## src/rtl/toysram_wb_pkg.sv

```systemverilog
// Shared types and constants for the Wishbone command bridge toward toysram.
// Command FIFO entries pack {we, sel, adr, dat} with dat in the low bits.
package toysram_wb_pkg;

  typedef enum logic [1:0] {
    ST_IDLE    = 2'd0,
    ST_ACK     = 2'd1,
    ST_RD_WAIT = 2'd2
  } state_t;

  localparam int DAT_W   = 32;
  localparam int SEL_W   = 4;
  localparam int DAT_LSB = 0;
  localparam int ADR_LSB = DAT_W;

  localparam logic [31:0] TIMEOUT_DATA_DEFAULT = 32'hDEAD_DEAD;

  function automatic int sel_lsb(input int adr_w);
    return ADR_LSB + adr_w;
  endfunction

  function automatic int we_bit(input int adr_w);
    return ADR_LSB + adr_w + SEL_W;
  endfunction

  function automatic int entry_w(input int adr_w);
    return 1 + SEL_W + adr_w + DAT_W;
  endfunction

endpackage

```

## src/rtl/wb_cmd_bridge_cmd_fifo.sv

```systemverilog
// Synchronous FIFO (module cmd_fifo) holding queued Wishbone commands.
// The head entry is read straight from storage so it stays stable until popped.
module cmd_fifo #(
  parameter int WIDTH = 8,
  parameter int DEPTH = 4
) (
  input  logic             clk,
  input  logic             rst,
  input  logic             push,
  input  logic [WIDTH-1:0] wdata,
  input  logic             pop,
  output logic [WIDTH-1:0] rdata,
  output logic             full,
  output logic             empty
);

  localparam int PTR_W = $clog2(DEPTH);
  localparam logic [PTR_W:0] FULL_CNT = (PTR_W + 1)'(DEPTH);

  logic [WIDTH-1:0] mem [DEPTH];
  logic [PTR_W-1:0] wr_ptr;
  logic [PTR_W-1:0] rd_ptr;
  logic [PTR_W:0]   count;
  logic             do_push;
  logic             do_pop;

  assign full    = (count == FULL_CNT);
  assign empty   = (count == '0);
  assign do_push = push & ~full;
  assign do_pop  = pop & ~empty;
  assign rdata   = mem[rd_ptr];

  // NOTE: sequential state uses non-blocking assignments so every flop samples pre-edge values.
  always_ff @(posedge clk) begin
    if (rst) begin
      wr_ptr <= '0;
      rd_ptr <= '0;
      count  <= '0;
    end else begin
      if (do_push) wr_ptr <= wr_ptr + 1'b1;
      if (do_pop)  rd_ptr <= rd_ptr + 1'b1;
      case ({do_push, do_pop})
        2'b10:   count <= count + 1'b1;
        2'b01:   count <= count - 1'b1;
        default: count <= count;
      endcase
    end
  end

  // NOTE: storage is not reset; the pointers and count alone define which entries are valid.
  always_ff @(posedge clk) begin
    if (do_push) mem[wr_ptr] <= wdata;
  end

endmodule

```

## src/rtl/wb_cmd_bridge.sv

```systemverilog
// Wishbone single-beat slave that queues window hits as commands toward toysram.
// Optional macro WB_SLAVE_ERR_EN adds wbs_err_o for read timeouts and sel==0 requests.
module wb_cmd_bridge
  import toysram_wb_pkg::*;
#(
  parameter logic [31:0] BASE_ADDR    = 32'h3000_0000,
  parameter logic [31:0] BASE_MASK    = 32'hF000_0000,
  parameter int          ADR_W        = 28,
  parameter int          CMD_DEPTH    = 4,
  parameter int          RD_TIMEOUT   = 255,
  parameter logic [31:0] TIMEOUT_DATA = TIMEOUT_DATA_DEFAULT
) (
  input  logic             clk,
  input  logic             rst,
  input  logic             wbs_stb_i,
  input  logic             wbs_cyc_i,
  input  logic             wbs_we_i,
  input  logic [3:0]       wbs_sel_i,
  input  logic [31:0]      wbs_dat_i,
  input  logic [31:0]      wbs_adr_i,
  output logic             wbs_ack_o,
`ifdef WB_SLAVE_ERR_EN
  output logic             wbs_err_o,
`endif
  output logic [31:0]      wbs_dat_o,
  output logic             cmd_val,
  input  logic             cmd_rdy,
  output logic [ADR_W-1:0] cmd_adr,
  output logic             cmd_we,
  output logic [3:0]       cmd_sel,
  output logic [31:0]      cmd_dat,
  input  logic             rd_ack,
  input  logic [31:0]      rd_dat,
  output logic             fifo_full
);

  localparam int          ENTRY_W = entry_w(ADR_W);
  localparam int          SEL_LSB = sel_lsb(ADR_W);
  localparam int          WE_BIT  = we_bit(ADR_W);
  localparam logic [15:0] TO_LAST = 16'(RD_TIMEOUT - 1);

  state_t             state;
  state_t             state_nxt;
  logic [15:0]        cnt_q;
  logic               abort_q;
  logic               req;
  logic               sel_bad;
  logic               accept;
  logic               rd_timeout;
  logic               abort_now;
  logic               fifo_empty;
  logic [ENTRY_W-1:0] head;

  assign req = wbs_cyc_i & wbs_stb_i & ((wbs_adr_i & BASE_MASK) == BASE_ADDR);
`ifdef WB_SLAVE_ERR_EN
  logic rsp_err_q;
  assign sel_bad = (wbs_sel_i == 4'b0000);
`else
  assign sel_bad = 1'b0;
`endif
  assign accept     = (state == ST_IDLE) & req & ~sel_bad & ~fifo_full;
  assign rd_timeout = (cnt_q == TO_LAST);
  assign abort_now  = abort_q | ~wbs_cyc_i;

  always_ff @(posedge clk) begin
    if (rst) state <= ST_IDLE;
    else     state <= state_nxt;
  end

  // NOTE: default assignment first so no path through the case leaves state_nxt unassigned (no latch).
  always_comb begin
    state_nxt = state;
    case (state)
      ST_IDLE: begin
        if (req & sel_bad)  state_nxt = ST_ACK;
        else if (accept)    state_nxt = wbs_we_i ? ST_ACK : ST_RD_WAIT;
      end
      ST_ACK:  state_nxt = ST_IDLE;
      ST_RD_WAIT: begin
        if (rd_ack | rd_timeout) state_nxt = abort_now ? ST_IDLE : ST_ACK;
      end
      default: state_nxt = ST_IDLE;
    endcase
  end

  // Read tracking: wait counter, abort flag and returned data.
  always_ff @(posedge clk) begin
    if (rst) begin
      cnt_q     <= '0;
      abort_q   <= 1'b0;
      wbs_dat_o <= '0;
`ifdef WB_SLAVE_ERR_EN
      rsp_err_q <= 1'b0;
`endif
    end else begin
      case (state)
        ST_IDLE: begin
          if (accept & ~wbs_we_i) begin
            cnt_q   <= '0;
            abort_q <= 1'b0;
          end
`ifdef WB_SLAVE_ERR_EN
          rsp_err_q <= req & sel_bad;
`endif
        end
        ST_RD_WAIT: begin
          cnt_q <= cnt_q + 16'd1;
          if (~wbs_cyc_i) abort_q <= 1'b1;
          if (rd_ack & ~abort_now)           wbs_dat_o <= rd_dat;
          else if (rd_timeout & ~abort_now)  wbs_dat_o <= TIMEOUT_DATA;
`ifdef WB_SLAVE_ERR_EN
          rsp_err_q <= ~rd_ack & rd_timeout;
`endif
        end
        default: ;
      endcase
    end
  end

  always_comb begin
`ifdef WB_SLAVE_ERR_EN
    wbs_ack_o = (state == ST_ACK) & ~rsp_err_q;
    wbs_err_o = (state == ST_ACK) &  rsp_err_q;
`else
    wbs_ack_o = (state == ST_ACK);
`endif
  end

  cmd_fifo #(
    .WIDTH (ENTRY_W),
    .DEPTH (CMD_DEPTH)
  ) u_cmd_fifo (
    .clk   (clk),
    .rst   (rst),
    .push  (accept),
    .wdata ({wbs_we_i, wbs_sel_i, wbs_adr_i[ADR_W-1:0], wbs_dat_i}),
    .pop   (cmd_val & cmd_rdy),
    .rdata (head),
    .full  (fifo_full),
    .empty (fifo_empty)
  );

  assign cmd_val = ~fifo_empty;
  assign cmd_dat = head[DAT_LSB +: DAT_W];
  assign cmd_adr = head[ADR_LSB +: ADR_W];
  assign cmd_sel = head[SEL_LSB +: SEL_W];
  assign cmd_we  = head[WE_BIT];

endmodule

```

## config.mk

```make
export PLATFORM = asap7
export DESIGN_NAME = wb_cmd_bridge
export DESIGN_NICKNAME = d
export VERILOG_FILES = /design/src/rtl/toysram_wb_pkg.sv /design/src/rtl/wb_cmd_bridge_cmd_fifo.sv /design/src/rtl/wb_cmd_bridge.sv
export SDC_FILE = /design/constraint.sdc
export NUM_CORES = 1
export LEC_CHECK = 0
export BUFFER_PORTS_ARGS = -buffer_cell BUFx2_ASAP7_75t_R
export CAP_MARGIN = 20
export CORE_ASPECT_RATIO = 1.75
export CORE_MARGIN = 3
export CORE_UTILIZATION = 30
export CORNER = BC
export DETAILED_ROUTE_END_ITERATION = 7
export PLACE_DENSITY = 0.53
export SYNTH_ARGS = -nofsm -noshare
export SYNTH_HDL_FRONTEND = slang
export SYNTH_SLANG_ARGS = --single-unit
```

## constraint.sdc

```tcl
# times in ps, capacitances in fF
create_clock -name clk -period 210 [get_ports clk]
set_input_delay 42 -clock clk [delete_from_list [all_inputs] [get_ports clk]]
set_output_delay 42 -clock clk [all_outputs]
set_load 0.5 [all_outputs]
```

## asap7_excerpts/config.mk

```make
# Excerpt of asap7/config.mk
# A value set with ?= is a default, which the design's own settings replace.
export DONT_USE_CELLS          = *x1p*_ASAP7* *xp*_ASAP7*
export DONT_USE_CELLS          += SDF* ICG*
export MIN_ROUTING_LAYER       ?= M2
export MIN_CLK_ROUTING_LAYER   ?= M4
export MAX_ROUTING_LAYER       ?= M7
```

## asap7_excerpts/tech.lef

```lef
# Excerpt of asap7/lef/asap7_tech_1x_201209.lef
LAYER M2
  TYPE ROUTING ;
  DIRECTION HORIZONTAL ;
  WIDTH 0.018 ;
  PITCH 0.045 0.036 ;
END M2
LAYER M3
  TYPE ROUTING ;
  DIRECTION VERTICAL ;
  PITCH 0.036 ;
  WIDTH 0.018 ;
END M3
LAYER M4
  TYPE ROUTING ;
  DIRECTION HORIZONTAL ;
  PITCH 0.048 ;
  WIDTH 0.024 ;
END M4
LAYER M5
  TYPE ROUTING ;
  DIRECTION VERTICAL ;
  PITCH 0.048 ;
  WIDTH 0.024 ;
END M5
LAYER M6
  TYPE ROUTING ;
  DIRECTION HORIZONTAL ;
  PITCH 0.064 ;
  WIDTH 0.032 ;
END M6
LAYER M7
  TYPE ROUTING ;
  DIRECTION VERTICAL ;
  PITCH 0.064 ;
  WIDTH 0.032 ;
  TYPE ROUTING ;
  DIRECTION VERTICAL ;
END M7
# Excerpt of asap7/lef/asap7sc7p5t_28_R_1x_220121a.lef
SITE asap7sc7p5t
  CLASS CORE ;
  SIZE 0.054 BY 0.270 ;
END asap7sc7p5t
```

## asap7_excerpts/setRC.tcl

```tcl
# Excerpt of asap7/setRC.tcl
# kohm/um and fF/um, for estimates until the routed wires are extracted.
set_layer_rc -layer M2 -resistance 4.62311E-02 -capacitance 1.84542E-01
set_layer_rc -layer M3 -resistance 3.63251E-02 -capacitance 1.53955E-01
set_layer_rc -layer M4 -resistance 2.03083E-02 -capacitance 1.89434E-01
set_layer_rc -layer M5 -resistance 1.93005E-02 -capacitance 1.71593E-01
set_layer_rc -layer M6 -resistance 1.18619E-02 -capacitance 1.76146E-01
set_layer_rc -layer M7 -resistance 1.25311E-02 -capacitance 1.47030E-01
set_wire_rc -signal -resistance 3.23151E-02 -capacitance 1.73323E-01
set_wire_rc -clock -resistance 5.13971E-02 -capacitance 1.44549E-01
```

## asap7_excerpts/cells.lib

```liberty
/* An excerpt, not the whole library; the values are those that the flow read. Cells: for some kinds
   of gate, the type with the most total area after synthesis of the first run. It also covers part
   of the worst setup path after synthesis of the first run. Delay tables are given for some arcs of
   that path. Further tables are examples, with their first few index points only. Units and nominal
   conditions, the same in each file, are given once. Everything else is left out. */
/* asap7/lib/NLDM/asap7sc7p5t_AO_RVT_FF_nldm_211120.lib.gz */
library (asap7sc7p5t_AO_RVT_FF_nldm_211120) {
  delay_model : table_lookup;
  capacitive_load_unit (1,ff);
  leakage_power_unit : "1pW";
  time_unit : "1ps";
  voltage_unit : "1V";
  input_threshold_pct_fall : 50;
  input_threshold_pct_rise : 50;
  nom_temperature : 0;
  nom_voltage : 0.77;
  output_threshold_pct_fall : 50;
  output_threshold_pct_rise : 50;
  slew_lower_threshold_pct_fall : 10;
  slew_lower_threshold_pct_rise : 10;
  slew_upper_threshold_pct_fall : 90;
  slew_upper_threshold_pct_rise : 90;
  operating_conditions (PVT_0P77V_0C) {
    process : 1;
    temperature : 0;
    voltage : 0.77;
  }
  power_lut_template (power_template_7x7_x1) {
    variable_1 : input_transition_time;
    variable_2 : total_output_net_capacitance;
  }
  cell (AO21x1_ASAP7_75t_R) {
    area : 0.08748;
    leakage_power () {
      value : 82.0151;
    }
    pin (Y) {
      direction : output;
      function : "(A1 * A2) + (B)";
      internal_power () {
        related_pin : "B";
        when : "(!A1 * !A2)";
        rise_power (power_template_7x7_x1) {
          index_1 ("5, 10");
          index_2 ("0.72, 1.44");
          values ( \
            "0.124563, 0.130423", \
            "0.118582, 0.123404" \
          );
        }
      }
    }
    pin (A1) {
      direction : input;
      capacitance : 0.620008;
      rise_capacitance : 0.620008;
      fall_capacitance : 0.611597;
    }
    pin (A2) {
      direction : input;
      capacitance : 0.634173;
      rise_capacitance : 0.634173;
      fall_capacitance : 0.634001;
    }
    pin (B) {
      direction : input;
      capacitance : 0.634463;
      rise_capacitance : 0.626818;
      fall_capacitance : 0.634463;
    }
  }
}
/* asap7/lib/NLDM/asap7sc7p5t_INVBUF_RVT_FF_nldm_220122.lib.gz */
library (asap7sc7p5t_INVBUF_RVT_FF_nldm_211120) {
  lu_table_template (delay_template_7x7_x1) {
    variable_1 : input_net_transition;
    variable_2 : total_output_net_capacitance;
  }
  cell (BUFx6f_ASAP7_75t_R) {
    area : 0.1458;
    pin (Y) {
      direction : output;
      function : "A";
      timing () {
        related_pin : "A";
        timing_sense : positive_unate;
        timing_type : combinational;
        cell_fall (delay_template_7x7_x1) {
          index_1 ("5, 10, 20, 40, 80, 160, 320");
          index_2 ("2.88, 5.76, 11.52, 23.04, 46.08, 92.16, 184.32");
          values ( \
            "11.6621, 13.293, 16.0337, 20.8956, 30.1405, 48.369, 84.7359", \
            "13.3651, 14.9841, 17.745, 22.5971, 31.841, 50.0699, 86.4332", \
            "16.4406, 18.0847, 20.795, 25.6444, 34.9128, 53.1437, 89.5148", \
            "20.8547, 22.59, 25.426, 30.38, 39.6808, 57.9089, 94.2168", \
            "27.0463, 28.9333, 31.9833, 37.1106, 46.4456, 64.7215, 101.006", \
            "35.7222, 37.8226, 41.1084, 46.4533, 55.8543, 74.0139, 110.301", \
            "48.2373, 50.5824, 54.2681, 60.1279, 69.7688, 87.9994, 124.265" \
          );
        }
      }
    }
    pin (A) {
      direction : input;
      capacitance : 1.33316;
      rise_capacitance : 1.33316;
      fall_capacitance : 1.32962;
    }
  }
}
/* asap7/lib/NLDM/asap7sc7p5t_OA_RVT_FF_nldm_211120.lib.gz */
library (asap7sc7p5t_OA_RVT_FF_nldm_211120) {
  cell (OA21x2_ASAP7_75t_R) {
    area : 0.10206;
    leakage_power () {
      value : 118.393;
    }
    pin (Y) {
      direction : output;
      function : "(A1 * B) + (A2 * B)";
    }
    pin (A1) {
      direction : input;
      capacitance : 0.618357;
      rise_capacitance : 0.61012;
      fall_capacitance : 0.618357;
    }
    pin (A2) {
      direction : input;
      capacitance : 0.64849;
      rise_capacitance : 0.64849;
      fall_capacitance : 0.648421;
    }
    pin (B) {
      direction : input;
      capacitance : 0.636321;
      rise_capacitance : 0.636321;
      fall_capacitance : 0.629252;
    }
  }
}
/* asap7/lib/NLDM/asap7sc7p5t_SIMPLE_RVT_FF_nldm_211120.lib.gz */
library (asap7sc7p5t_SIMPLE_RVT_FF_nldm_250407) {
  lu_table_template (delay_template_7x7) {
    variable_1 : input_net_transition;
    variable_2 : total_output_net_capacitance;
  }
  cell (NAND2x1_ASAP7_75t_R) {
    area : 0.08748;
    cell_leakage_power : 73.0228;
    leakage_power () {
      value : 73.0228;
    }
    pin (Y) {
      direction : output;
      function : "(!A) + (!B)";
    }
    pin (A) {
      direction : input;
      capacitance : 1.07898;
      rise_capacitance : 1.07898;
      fall_capacitance : 1.04531;
    }
    pin (B) {
      direction : input;
      capacitance : 1.08055;
      rise_capacitance : 1.07894;
      fall_capacitance : 1.08055;
    }
  }
  cell (NAND2x2_ASAP7_75t_R) {
    area : 0.1458;
    pin (Y) {
      direction : output;
      function : "(!A) + (!B)";
      timing () {
        related_pin : "B";
        timing_sense : negative_unate;
        timing_type : combinational;
        cell_fall (delay_template_7x7) {
          index_1 ("5, 10, 20, 40, 80, 160, 320");
          index_2 ("1.44, 2.88, 5.76, 11.52, 23.04, 46.08, 92.16");
          values ( \
            "5.19586, 6.74077, 9.7204, 15.5943, 27.2733, 50.5912, 97.2108", \
            "6.33679, 8.18775, 11.2237, 17.1119, 28.8092, 52.1383, 98.758", \
            "7.66387, 10.1078, 13.9841, 20.1783, 31.9038, 55.2383, 101.869", \
            "9.16517, 12.4305, 17.5801, 25.558, 38.0818, 61.4642, 108.167", \
            "10.6479, 14.888, 21.7986, 32.4248, 48.6971, 73.8867, 120.57", \
            "11.4928, 17.1735, 26.2761, 40.5253, 62.1803, 94.8745, 145.462", \
            "10.3385, 17.9382, 30.049, 48.7805, 77.8976, 121.511, 187.362" \
          );
        }
      }
    }
    pin (A) {
      direction : input;
      capacitance : 2.09909;
      rise_capacitance : 2.09909;
      fall_capacitance : 2.03619;
    }
    pin (B) {
      direction : input;
      capacitance : 2.22176;
      rise_capacitance : 2.21795;
      fall_capacitance : 2.22176;
    }
  }
  cell (NOR2x1_ASAP7_75t_R) {
    area : 0.08748;
    cell_leakage_power : 45.8729;
    leakage_power () {
      value : 45.8729;
    }
    pin (Y) {
      direction : output;
      function : "(!A * !B)";
    }
    pin (A) {
      direction : input;
      capacitance : 1.08944;
      rise_capacitance : 1.05275;
      fall_capacitance : 1.08944;
    }
    pin (B) {
      direction : input;
      capacitance : 1.10419;
      rise_capacitance : 1.10419;
      fall_capacitance : 1.10223;
    }
  }
}
/* asap7/lib/NLDM/asap7sc7p5t_SEQ_RVT_FF_nldm_220123.lib */
library (asap7sc7p5t_SEQ_RVT_FF_nldm_220123) {
  power_lut_template (passive_power_template_7x1) {
    variable_1 : input_transition_time;
  }
  cell (DFFHQNx1_ASAP7_75t_R) {
    area : 0.2916;
    leakage_power () {
      value : 150.698;
    }
    pin (QN) {
      direction : output;
      function : "IQN";
    }
    pin (CLK) {
      direction : input;
      capacitance : 0.52201;
      rise_capacitance : 0.517449;
      fall_capacitance : 0.52201;
      internal_power () {
        when : "(!D * !QN)";
        fall_power (passive_power_template_7x1) {
          index_1 ("5, 10");
          values ( \
            "0.729938, 0.724046" \
          );
        }
      }
    }
    pin (D) {
      direction : input;
      capacitance : 0.62135;
      rise_capacitance : 0.62135;
      fall_capacitance : 0.619256;
    }
    ff (IQN,IQNN) {
      clocked_on : "CLK";
      next_state : "!D";
    }
  }
}
```

======== Cells and area after synthesis of the first run, for the excerpt's cell types ========
cells by type
  cell              count  total area (um^2)
  DFFHQNx1          320    93.312
  AO21x1            273    23.882
  NAND2x1           208    18.196
  OA21x2            141    14.390
  NOR2x1            158    13.822
  BUFx6f            8      1.166
  NAND2x2           3      0.437
  other types (18)  543    43.755
  all cells         1654   208.961

======== Worst setup path after synthesis of the first run, arc by arc ========
OpenSTA, ideal clock, no wires.
launch
  kind .................................... register to register
  launch clock arrival .................... 0.0 ps
arcs
  cell      pins       edge in and out  input transition (ps)  load capacitance (fF)  cell delay (ps)  arrival at the output (ps)
  DFFHQNx1  CLK -> QN  rise -> rise     0.0                    1.09                   33.9             33.9
  BUFx4f    A -> Y     rise -> rise     15.1                   7.13                   18.5             52.4
  NAND2x2   B -> Y     rise -> fall     13.9                   4.90                   11.3             63.7
  OR3x1     C -> Y     fall -> fall     17.3                   3.05                   29.1             92.8
  OR4x1     D -> Y     fall -> fall     19.8                   2.82                   35.1             128.0
  BUFx4f    A -> Y     fall -> fall     20.7                   8.78                   21.9             149.8
  BUFx6f    A -> Y     fall -> fall     14.5                   10.81                  18.8             168.6
  NAND2x1   B -> Y     fall -> rise     12.7                   0.64                   8.1              176.7
  OA21x2    B -> Y     rise -> rise     12.5                   0.62                   16.1             192.9
at the end point
  arrival time ............................ 192.9 ps
  required time ........................... 194.9 ps
  path slack .............................. 2.1 ps

==> impl_metrics.yaml, run 1 <==
run_status:
  status: "finished with violations"
  violations: "negative setup slack"
worst_hold_path:
  hp-class: "in2reg"
critical_path:
  path_cells: "BUFx12f, BUFx12f, NAND2x1, OA211x2, AO21x1, BUFx3"
  cp_slowest_cell: "DFFHQNx3"
  cp-end-kind: "output port"
  worst-path-buf-inv: 3
  path_class: "reg2out"
  max_stage_delay_ps: 56
  cp_top_family: "flip-flops"
  worstPathRequired_ps: 168
  crit_path_max_fanout: 13
  startpoint_type: "register"
  arrival_ps: 243
  crit_top_cell: "BUFx12f"
timing:
  finalSetupTns_ps: -5072
  rsz0062_at_grt: "yes"
  setup_viol: 197
  fin_ws_ps: -75.34
  drv_slew: 0
  tightest_slew_ps: 116.1
  fin_crit_ps: 285.3
  max_clock_freq_mhz: 3505
  maxSlewHeadroom_pct: 63.73
  fin_skew_ps: 8.893
  hold_viol: 0
  fin_crit_sh_pct: 135.9
power:
  seqPwrFrac_pct: 45.4
  internal_power_w: 0.004232
  sw_frac_of_total_pct: 25.31
  vdd_drop_max_uv: 7542
  totalPowerFinal_w: 0.005667
  power.density_nw_per_um2: 20450
  p_leak_nw: 221.9
  switching_power_w: 0.001434
  clkPwrFrac_pct: 33.3
  pwr-share-comb_pct: 21.4
die:
  coreArea_um2: 688.6
  die-area_um2: 1062
  die_y_um: 40.91
  die_w_um: 25.95
  row_count: 128
  ioPinCount: 207
  start_util_pct: 30.34
yosys:
  synth_comb_area_leader: "compound AO/OA/AOI/OAI gates"
  synth.ff_latch_count: 320
  synthMostInstantiatedCell: "DFFHQNx1"
  yosys.area.top_type: "DFFHQNx1"
  syn-num-nets: 1761
  synth-compound-area-share_pct: 26.03
  synth.top_cell.area_share_pct: 44.66
  synth_sequential_area_ratio_pct: 44.66
  ys_types: 25
  synthCells: 1654
  yosysWarnings: 1
  synth_common_cells: "DFFHQNx1, AO21x1, NAND2x1, INVx1, NOR2x1"
  synth_top_flop_cell: "DFFHQNx1"
  synth_xor_area_share_pct: 0.4605
  synthTopCellsByArea: "DFFHQNx1, AO21x1, NAND2x1"
  synth_fa_ha_area_share_pct: 0
  synth.avg_cell_area_um2: 0.1263
  synth-simple-area-share_pct: 20.50
  ys_async_sr_fraction_pct: 0
  synth_area_um2: 209.0
layout:
  diodes: 0
  drive_gt1_share_pct: 49.06
  nNetsFinal: 2229
  area_delta_synth_final_pct: 32.61
  utilization_pct: 40.24
cts:
  clk_path_buf_depth: 3
  clock-sinks: 320
  clockRootBuffer: "BUFx8"
  cts_max_level: 1
  clk_pin_slew_worst_paths_ps: 17
  insertion_delay_ps: 71
  numCtsBuffers: 18
  cts_tree: "built"
routing:
  routedWlPerCell_um: 2.380
  num_vias: 15576
  dr.pass1.iters: 4
  drtIter0Drc: 280
  drt_wl_total_um: 5688
  ant_nets: 0
  viasPerCell: 6.517
  drc: 0
global_routing:
  grt_first_pass_wirelength_um: 7980
  grt_max_degree: 66
  gr-usage-all-layers_pct: 5.839
  grt_pass1_vias: 14459
  overflow: 0
place:
  dp_slack_ps: -16.88
  dp_hpwl_um: 3648
  gp_congestion: 0.5390
  io_buffer_count: 206
flow_run:
  max_cap_violations: 0
[cell usage in the layout, fill, tap and decap left out, types with 3 or more instances in the layout]
master | netlist | layout
AND2x2 | 72 | 67
AND2x4 | 0 | 5
AND3x1 | 11 | 10
AND4x1 | 8 | 6
AO21x1 | 273 | 271
AOI21x1 | 13 | 13
BUFx12f | 0 | 44
BUFx16f | 0 | 16
BUFx2 | 97 | 349
BUFx3 | 11 | 116
BUFx4 | 0 | 8
BUFx4f | 4 | 11
BUFx6f | 8 | 40
BUFx8 | 0 | 3
DFFHQNx1 | 320 | 317
INVx1 | 178 | 176
INVx3 | 0 | 4
NAND2x1 | 208 | 120
NAND2x2 | 3 | 91
NOR2x1 | 158 | 138
NOR2x2 | 0 | 20
OA211x2 | 79 | 79
OA21x2 | 141 | 141
OA22x2 | 22 | 22
OAI21x1 | 16 | 16
OR3x1 | 12 | 11
OR4x1 | 9 | 7
XNOR2x2 | 6 | 6
[final cells by class]
class,count,area (µm²)
multi-input cells,1036,105.1
inverters,178,7.829
clock inverters,8,1.035
clock buffers,24,7.115
repair buffers,568,55.16
well taps,256,7.465
flip-flops and latches,320,93.37
fillers,3322,411.5
[worst register-to-register path, stage by stage (launching register included)]
cell,delay [ps]
DFFHQNx2,52
NAND2x2,9
OR3x1,26
OR4x2,46
BUFx6f,23
BUFx12f,16
NAND2x2,23
OA21x2,17
[state kept, by name, summed over array words and instances, names as in the netlist, named ones only]
register,flops
abort_q,1
cnt_q,16
state,2
u_cmd_fifo.count,3
u_cmd_fifo.mem,260
u_cmd_fifo.rd_ptr,2
u_cmd_fifo.wr_ptr,2
wbs_dat_o,32
[power by group through the flow]
stage	clock network [W]	registers [W]	logic (W)
2_1_floorplan	0	0.00262	0.000671
3_3_place_gp	0	0.00263	0.00102
3_5_place_dp	0	0.00263	0.00103
4_1_cts	0.00191	0.00255	0.00118
5_1_grt	0.00198	0.00257	0.00129
6_report	0.00189	0.00257	0.00121
[cell families (layout without fill, tap and decap cells)]
family,Yosys count,count (layout)
AO/OA/AOI/OAI,546,546
AND/OR/NAND/NOR,484,484
flip-flops,320,320
buffers and inverters,298,778
XOR/XNOR,6,6
[per-layer routing]
layer  up-vias  part of all wire, %  wire length (µm)  GRT usage, %
M3         646                   48              2727         11.63
M6           0                    0                 0             0
M1        6316                    -                 -             -
M4          84                   12               684         3.244
M7           -                    0                 0             0
M2        8530                   38              2147         12.36
M5           0                  2.3               129         1.169
[path summary, 6_finish.rpt]
path / start / end / cells past startpoint / slack (ps)
hold / removal: wbs_dat_i[16] / u_cmd_fifo.mem[2][16]$_DFFE_PP_ / 3 / 4
setup reg to reg: state[0]$_SDFFE_PP0P_ / u_cmd_fifo.mem[1][49]$_DFFE_PP_ / 7 / -14
setup / recovery: register / cmd_adr[16] / 6 / -75
hold reg to reg: cnt_q[14]$_SDFFE_PP0P_ / cnt_q[14]$_SDFFE_PP0P_ / 1 / 39
[through the flow]
| stage | cell area, µm² | cells | hold WS [ps] |
|---|---|---|---|
| 6_report | 277.1 | 2390 | 4.429 |
| 5_1_grt | 277.1 | 2390 | 0.1535 |
| 4_1_cts | 260.0 | 2334 | 0.1185 |
| 3_5_place_dp | 232.2 | 2083 | 38.63 |
| 3_3_place_gp | 232.2 | 2083 | 38.18 |
| 2_1_floorplan | 209.0 | 1654 | 37.10 |
[repair_timing]
item,CTS,global route
hold buffers,203,3
gates cloned,6,30
endpoints found under the setup margin,77,221
resized for setup,90,222
pin swaps,5,13
setup buffers,11,24
hold endpoints to repair,288,4
Note: power is estimated with default switching activity, not from simulation.
==> run 2, diff against run 1 <==
- CORE_MARGIN: 3 -> 1.2
==> run 2 against run 1 <==
  * The flow still finishes with violations (negative setup slack)
  * Sequential power about the same
  * Design area down 1.0%
  * Clock skew fell by 1.1 ps
  * Clock-buffer cell count is 2 higher
  * Sequential share of layout area up 0.34 points
  * Critical path depth unchanged
  * Non-clock buffer count fell by 34
  * Global-route usage is 0.98 points higher
  * Sequential cell count is the same
  * Largest power group unchanged
==> impl_metrics.yaml, run 2 (synthesis gave the netlist of run 1 again) <==
critical_path:
  cp_slowest_cell: "DFFHQNx3"
  crit_top_cell: "BUFx12f"
  cp_num_cells: 6
  worstPathRequired_ps: 168
  max_stage_delay_ps: 56
  arrival_ps: 239
  path_class: "reg2out"
  path_cells: "BUFx12f, BUFx12f, NAND2x1, OA211x2, AO21x1, BUFx3"
  startpoint_type: "register"
  cp-end-kind: "output port"
  worst-path-buf-inv: 3
  reg2reg_depth: 8
  cp_top_family: "flip-flops"
  crit_path_max_fanout: 29
routing:
  ant_nets: 0
  routedWlPerCell_um: 2.218
  dr.pass1.iters: 4
  drc: 0
  num_vias: 15235
  viasPerCell: 6.466
  route.m3.wl_um: 2678
  drt_wl_total_um: 5226
  drtIter0Drc: 236
  wl_m4_um: 345
  wl_m2_um: 2083
power:
  power.density_nw_per_um2: 19950
  switching_power_w: 0.001391
  internal_power_w: 0.004081
  sw_frac_of_total_pct: 25.42
  vdd_drop_max_uv: 7643
  p_leak_nw: 218.8
  seqPwrFrac_pct: 47.1
  pwr-share-comb_pct: 21.5
  clkPwrFrac_pct: 31.4
place:
  gp_congestion: 0.5303
  io_buffer_count: 206
  dp_hpwl_um: 3359
  dp_slack_ps: -12.97
  place_area_um2: 233.4
global_routing:
  gr-usage-all-layers_pct: 6.817
  grt_pass1_vias: 14275
  grt_max_degree: 66
  grt_first_pass_wirelength_um: 7471
  overflow: 0
layout:
  reg_top3: "u_cmd_fifo.mem (260), wbs_dat_o (32), cnt_q (16)"
  final_common_cell: "BUFx2"
  regMostFlops: "u_cmd_fifo.mem"
  nNetsFinal: 2196
  utilization_pct: 39.94
  design_area_um2: 274.3
  largest_reg_flops: 260
  final_cell_mix: "BUFx2, DFFHQNx1, AO21x1"
  drive_gt1_share_pct: 48.33
  area_delta_synth_final_pct: 31.27
  diodes: 0
run_status:
  status: "finished with violations"
  violations: "negative setup slack"
die:
  row_count: 128
  coreArea_um2: 686.8
  die_y_um: 37.31
  ioPinCount: 207
  start_util_pct: 30.43
  die-area_um2: 833.9
  die_w_um: 22.35
cts:
  insertion_delay_ps: 70
  clk_path_buf_depth: 3
  numCtsBuffers: 18
  cts_max_level: 1
  clockRootBuffer: "BUFx8"
  clock-sinks: 320
  clk_pin_slew_worst_paths_ps: 14
  cts_tree: "built"
worst_hold_path:
  hp-class: "in2reg"
  min_path_cells: 3
flow_run:
  max_cap_violations: 0
timing:
  tightest_slew_ps: 109.2
  setup_viol: 196
  maxSlewHeadroom_pct: 65.88
  max_clock_freq_mhz: 3561
  fin_crit_sh_pct: 133.7
  fin_ws_ps: -70.79
  finalSetupTns_ps: -4932
  rsz0062_at_grt: "yes"
  hold_viol: 0
  fin_crit_ps: 280.8
  drv_slew: 0
  worst_hold_slack_ps: 4.577
  fin_skew_ps: 7.762
==> run 2: what timing repair did <==
action	in CTS	in global routing
pin swaps	0	19
hold buffers	175	0
setup endpoints to repair	67	294
gates cloned	0	34
endpoints found under the hold margin	266	0
setup buffers	7	18
gates resized for setup	60	227
==> run 2: final cells by class <==
cell class,count,area [µm²]
clock inverter,5,0.7436
inverter,178,7.829
timing repair buffer,534,52.28
clock buffer,26,6.415
multi-input combinational,1037,106.2
fill,3297,412.5
tap,256,7.465
sequential,320,93.37
==> run 2: routing by layer <==
layer  share of wire [%]  GRT usage (%)
M2                    40          15.07
M3                    51          14.55
M4                   6.6          1.886
M5                   2.3          1.422
M6                     0              0
M7                     0              0
==> run 2: worst min-delay path, stage by stage <==
cell,delay [ps]
BUFx2,10
BUFx2,15
AO21x1,16
==> run 2: metrics by stage <==
step / power [W] / std cells
detailed placement: 0.003637 / 2093
finish: 0.005473 / 2356
floorplan: 0.003290 / 1654
global route: 0.005630 / 2356
global placement: 0.003636 / 2093
CTS: 0.005423 / 2305
==> run 2: path summary, 6_finish.rpt <==
check                                     to  slack [ps]                    from
min reg2reg           cnt_q[14]$_SDFFE_PP0P_          38  cnt_q[14]$_SDFFE_PP0P_
max                              cmd_adr[11]         -71                register
min          u_cmd_fifo.mem[2][48]$_DFFE_PP_           5           wbs_adr_i[16]
max reg2reg  u_cmd_fifo.mem[0][39]$_DFFE_PP_         -10   state[1]$_SDFFE_PP0P_
==> run 2: power by group through the flow <==
stage | registers [W] | logic, W | clock network [W]
after floorplan | 0.00262 | 0.000671 | 0
after global placement | 0.00263 | 0.00101 | 0
after detailed placement | 0.00263 | 0.00101 | 0
after CTS | 0.00255 | 0.00113 | 0.00174
after global routing | 0.00258 | 0.00124 | 0.00181
final | 0.00258 | 0.00118 | 0.00172
==> run 3, diff against run 2 <==
- SYNTH_HIERARCHICAL: not set -> 1
- SYNTH_MINIMUM_KEEP_SIZE: not set -> 0
==> run 3 against run 2 <==
  * The flow still finishes with violations (negative setup slack)
  * Sequential cell count unchanged
  * Sequential power increased by 3%
  * Via count increased by 7.1%
  * Maximum frequency shrank 1.1%
  * Worst hold slack got worse by 0.062 ps
  * Global-route usage is 1.1 points higher
  * Cell count is 4.8% higher
  * Total power is 0.82% higher
  * Sequential share of layout area decreased by 1.1 points
  * Synthesized area grew 4.6%
  * Critical endpoint is now cmd_dat[14]
  * Highest routed layer unchanged
==> impl_metrics.yaml, run 3 <==
power:
  sw_frac_of_total_pct: 24.18
  clkPwrFrac_pct: 33.9
  seqPwrFrac_pct: 48.3
  p_leak_nw: 213.6
  power.density_nw_per_um2: 19440
  pwr-share-comb_pct: 17.8
  vdd_drop_max_uv: 8342
  internal_power_w: 0.004183
  switching_power_w: 0.001334
cts:
  clockRootBuffer: "BUFx8"
  clk_path_buf_depth: 3
  clk_pin_slew_worst_paths_ps: 15
  numCtsBuffers: 18
  clock-sinks: 320
  cts_max_level: 1
  insertion_delay_ps: 69
  cts_tree: "built"
yosys:
  synth.ff_latch_count: 320
  synth_common_cells: "DFFHQNx1, AO21x1, INVx1, NOR2x1, AND3x1"
  ys_types: 32
  yosysWarnings: 33
  synthMostInstantiatedCell: "DFFHQNx1"
  synthCells: 1773
  synth.avg_cell_area_um2: 0.1232
  ys_async_sr_fraction_pct: 0
  synth.top_cell.area_share_pct: 42.71
  synth_top_flop_cell: "DFFHQNx1"
  synth_area_um2: 218.5
  yosys.area.top_type: "DFFHQNx1"
  syn-num-nets: 1880
  synth_sequential_area_ratio_pct: 42.71
  synthTopCellsByArea: "DFFHQNx1, AO21x1, NOR2x1"
die:
  ioPinCount: 207
  start_util_pct: 30.34
  die_w_um: 22.80
  coreArea_um2: 720.1
  die_y_um: 38.10
  row_count: 131
  die-area_um2: 868.7
worst_hold_path:
  hp-class: "in2reg"
  min_path_cells: 3
critical_path:
  worstPathRequired_ps: 168
  startpoint_type: "register"
  cp-end-kind: "output port"
  reg2reg_depth: 11
  path_class: "reg2out"
  arrival_ps: 242
  crit_path_max_fanout: 23
layout:
  final_common_cell: "BUFx2"
  reg_top3: "u_cmd_fifo/mem (260), wbs_dat_o (32), cnt_q (16)"
  largest_reg_flops: 260
  fillers: 3516
  area_delta_synth_final_pct: 29.88
  nNetsFinal: 2302
  regMostFlops: "u_cmd_fifo/mem"
  final_cell_mix: "BUFx2, DFFHQNx1, AO21x1"
  diodes: 0
  drive_gt1_share_pct: 41.96
routing:
  drt_wl_total_um: 6022
  drtIter0Drc: 280
  dr.pass1.iters: 4
  num_vias: 16322
  viasPerCell: 6.611
  ant_nets: 0
  routedWlPerCell_um: 2.439
  drc: 0
place:
  gp_congestion: 0.5378
  dp_hpwl_um: 3762
  io_buffer_count: 206
timing:
  finalSetupTns_ps: -13113
  setup_viol: 337
  hold_viol: 0
  rsz0062_at_grt: "yes"
  fin_crit_sh_pct: 135.2
  fin_ws_ps: -73.85
  fin_skew_ps: 6.505
  worst_hold_slack_ps: 4.515
  fin_crit_ps: 283.8
  tightest_slew_ps: 133.6
  drv_slew: 0
  max_clock_freq_mhz: 3523
  maxSlewHeadroom_pct: 58.25
global_routing:
  grt_max_degree: 50
  grt_first_pass_wirelength_um: 8835
  overflow: 0
  gr-usage-all-layers_pct: 7.925
  grt_pass1_vias: 15754
run_status:
  status: "finished with violations"
  violations: "negative setup slack"
flow_run:
  max_cap_violations: 0
run 3: cell count changes after synthesis, sizes merged, moves of 22 or more:
cell	before	now
AND3	11	143
OA22	22	0
AND2	72	12
INV	178	265
OA21	141	69
AOI211	1	25
AO21	273	340
NAND2	211	141
run 3: layout make-up:
type                            count  area, µm²  area share, %
Multi-Input combinational cell   1050      107.5          37.86
Sequential cell                   320      93.40          32.91
Timing Repair Buffer              540      55.65          19.61
Inverter                          265      11.63          4.100
Tap cell                          262      7.640          2.692
Clock buffer                       28      7.407          2.610
Clock inverter                      4     0.5978         0.2106
run 3: cell families (layout without fill, tap and decap cells):
group | Yosys count | count (layout) | synth area share [%]
AO/OA/AOI/OAI | 528 | 529 | 24.25
XOR/XNOR | 6 | 6 | 0.4404
buffers and inverters | 406 | 837 | 11.56
flip-flops | 320 | 320 | 42.71
AND/OR/NAND/NOR | 513 | 515 | 21.05
run 3: final timing paths:
check	start	endpoint	slack, ps
max	register	cmd_dat[14]	-74
max reg2reg	u_cmd_fifo/count[1]$_SDFFE_PP0P_	u_cmd_fifo/wr_ptr[1]$_SDFFE_PP0P_	-48
min	wbs_adr_i[11]	u_cmd_fifo/mem[0][43]$_DFFE_PP_	5
min reg2reg	abort_q$_SDFFE_PP0P_	abort_q$_SDFFE_PP0P_	36
run 3: timing repair:
item	4_1_cts	5_1_grt
cloned	33	20
gates resized for setup	180	146
hold buffers	141	3
pin swaps	8	39
endpoints found under the hold margin	273	3
setup buffers	23	15
endpoints found under the setup margin	337	341
run 3: power by group through the flow:
stage / clock (W) / combinational (W) / sequential (W)
after floorplan: 0 / 0.000606 / 0.00271
after global placement: 0 / 0.000878 / 0.00271
after detailed placement: 0 / 0.000880 / 0.00271
after CTS: 0.00190 / 0.000980 / 0.00266
after global routing: 0.00196 / 0.00104 / 0.00267
final: 0.00187 / 0.000984 / 0.00266
run 3: metrics by stage:
stage | cell area (µm²) | setup WS [ps] | cells | util [%] | power, W
after global routing | 283.8 | -85.74 | 2469 | 39.41 | 0.005665
after detailed placement | 243.3 | -25.25 | 2215 | 33.79 | 0.003594
after global placement | 243.3 | -25.05 | 2215 | 33.79 | 0.003590
final | 283.8 | -73.85 | 2469 | 39.41 | 0.005517
after floorplan | 222.4 | -35.49 | 1773 | - | 0.003312
after CTS | 275.5 | -79.71 | 2444 | 38.26 | 0.005534
run 3: critical path: stages (launching register included):
cell,delay [ps]
DFFHQNx3,57
BUFx6f,21
BUFx12f,18
NAND2x1,8
OA211x2,26
AO21x1,17
BUFx3,13
run 3: metal layers:
layer	GRT usage (%)	up-vias	wire length, µm
M1	-	6670	-
M2	16.06	8880	2272
M3	18.41	668	3216
M4	2.033	104	382
M5	1.499	0	151
M6	0	0	0
M7	0	-	0
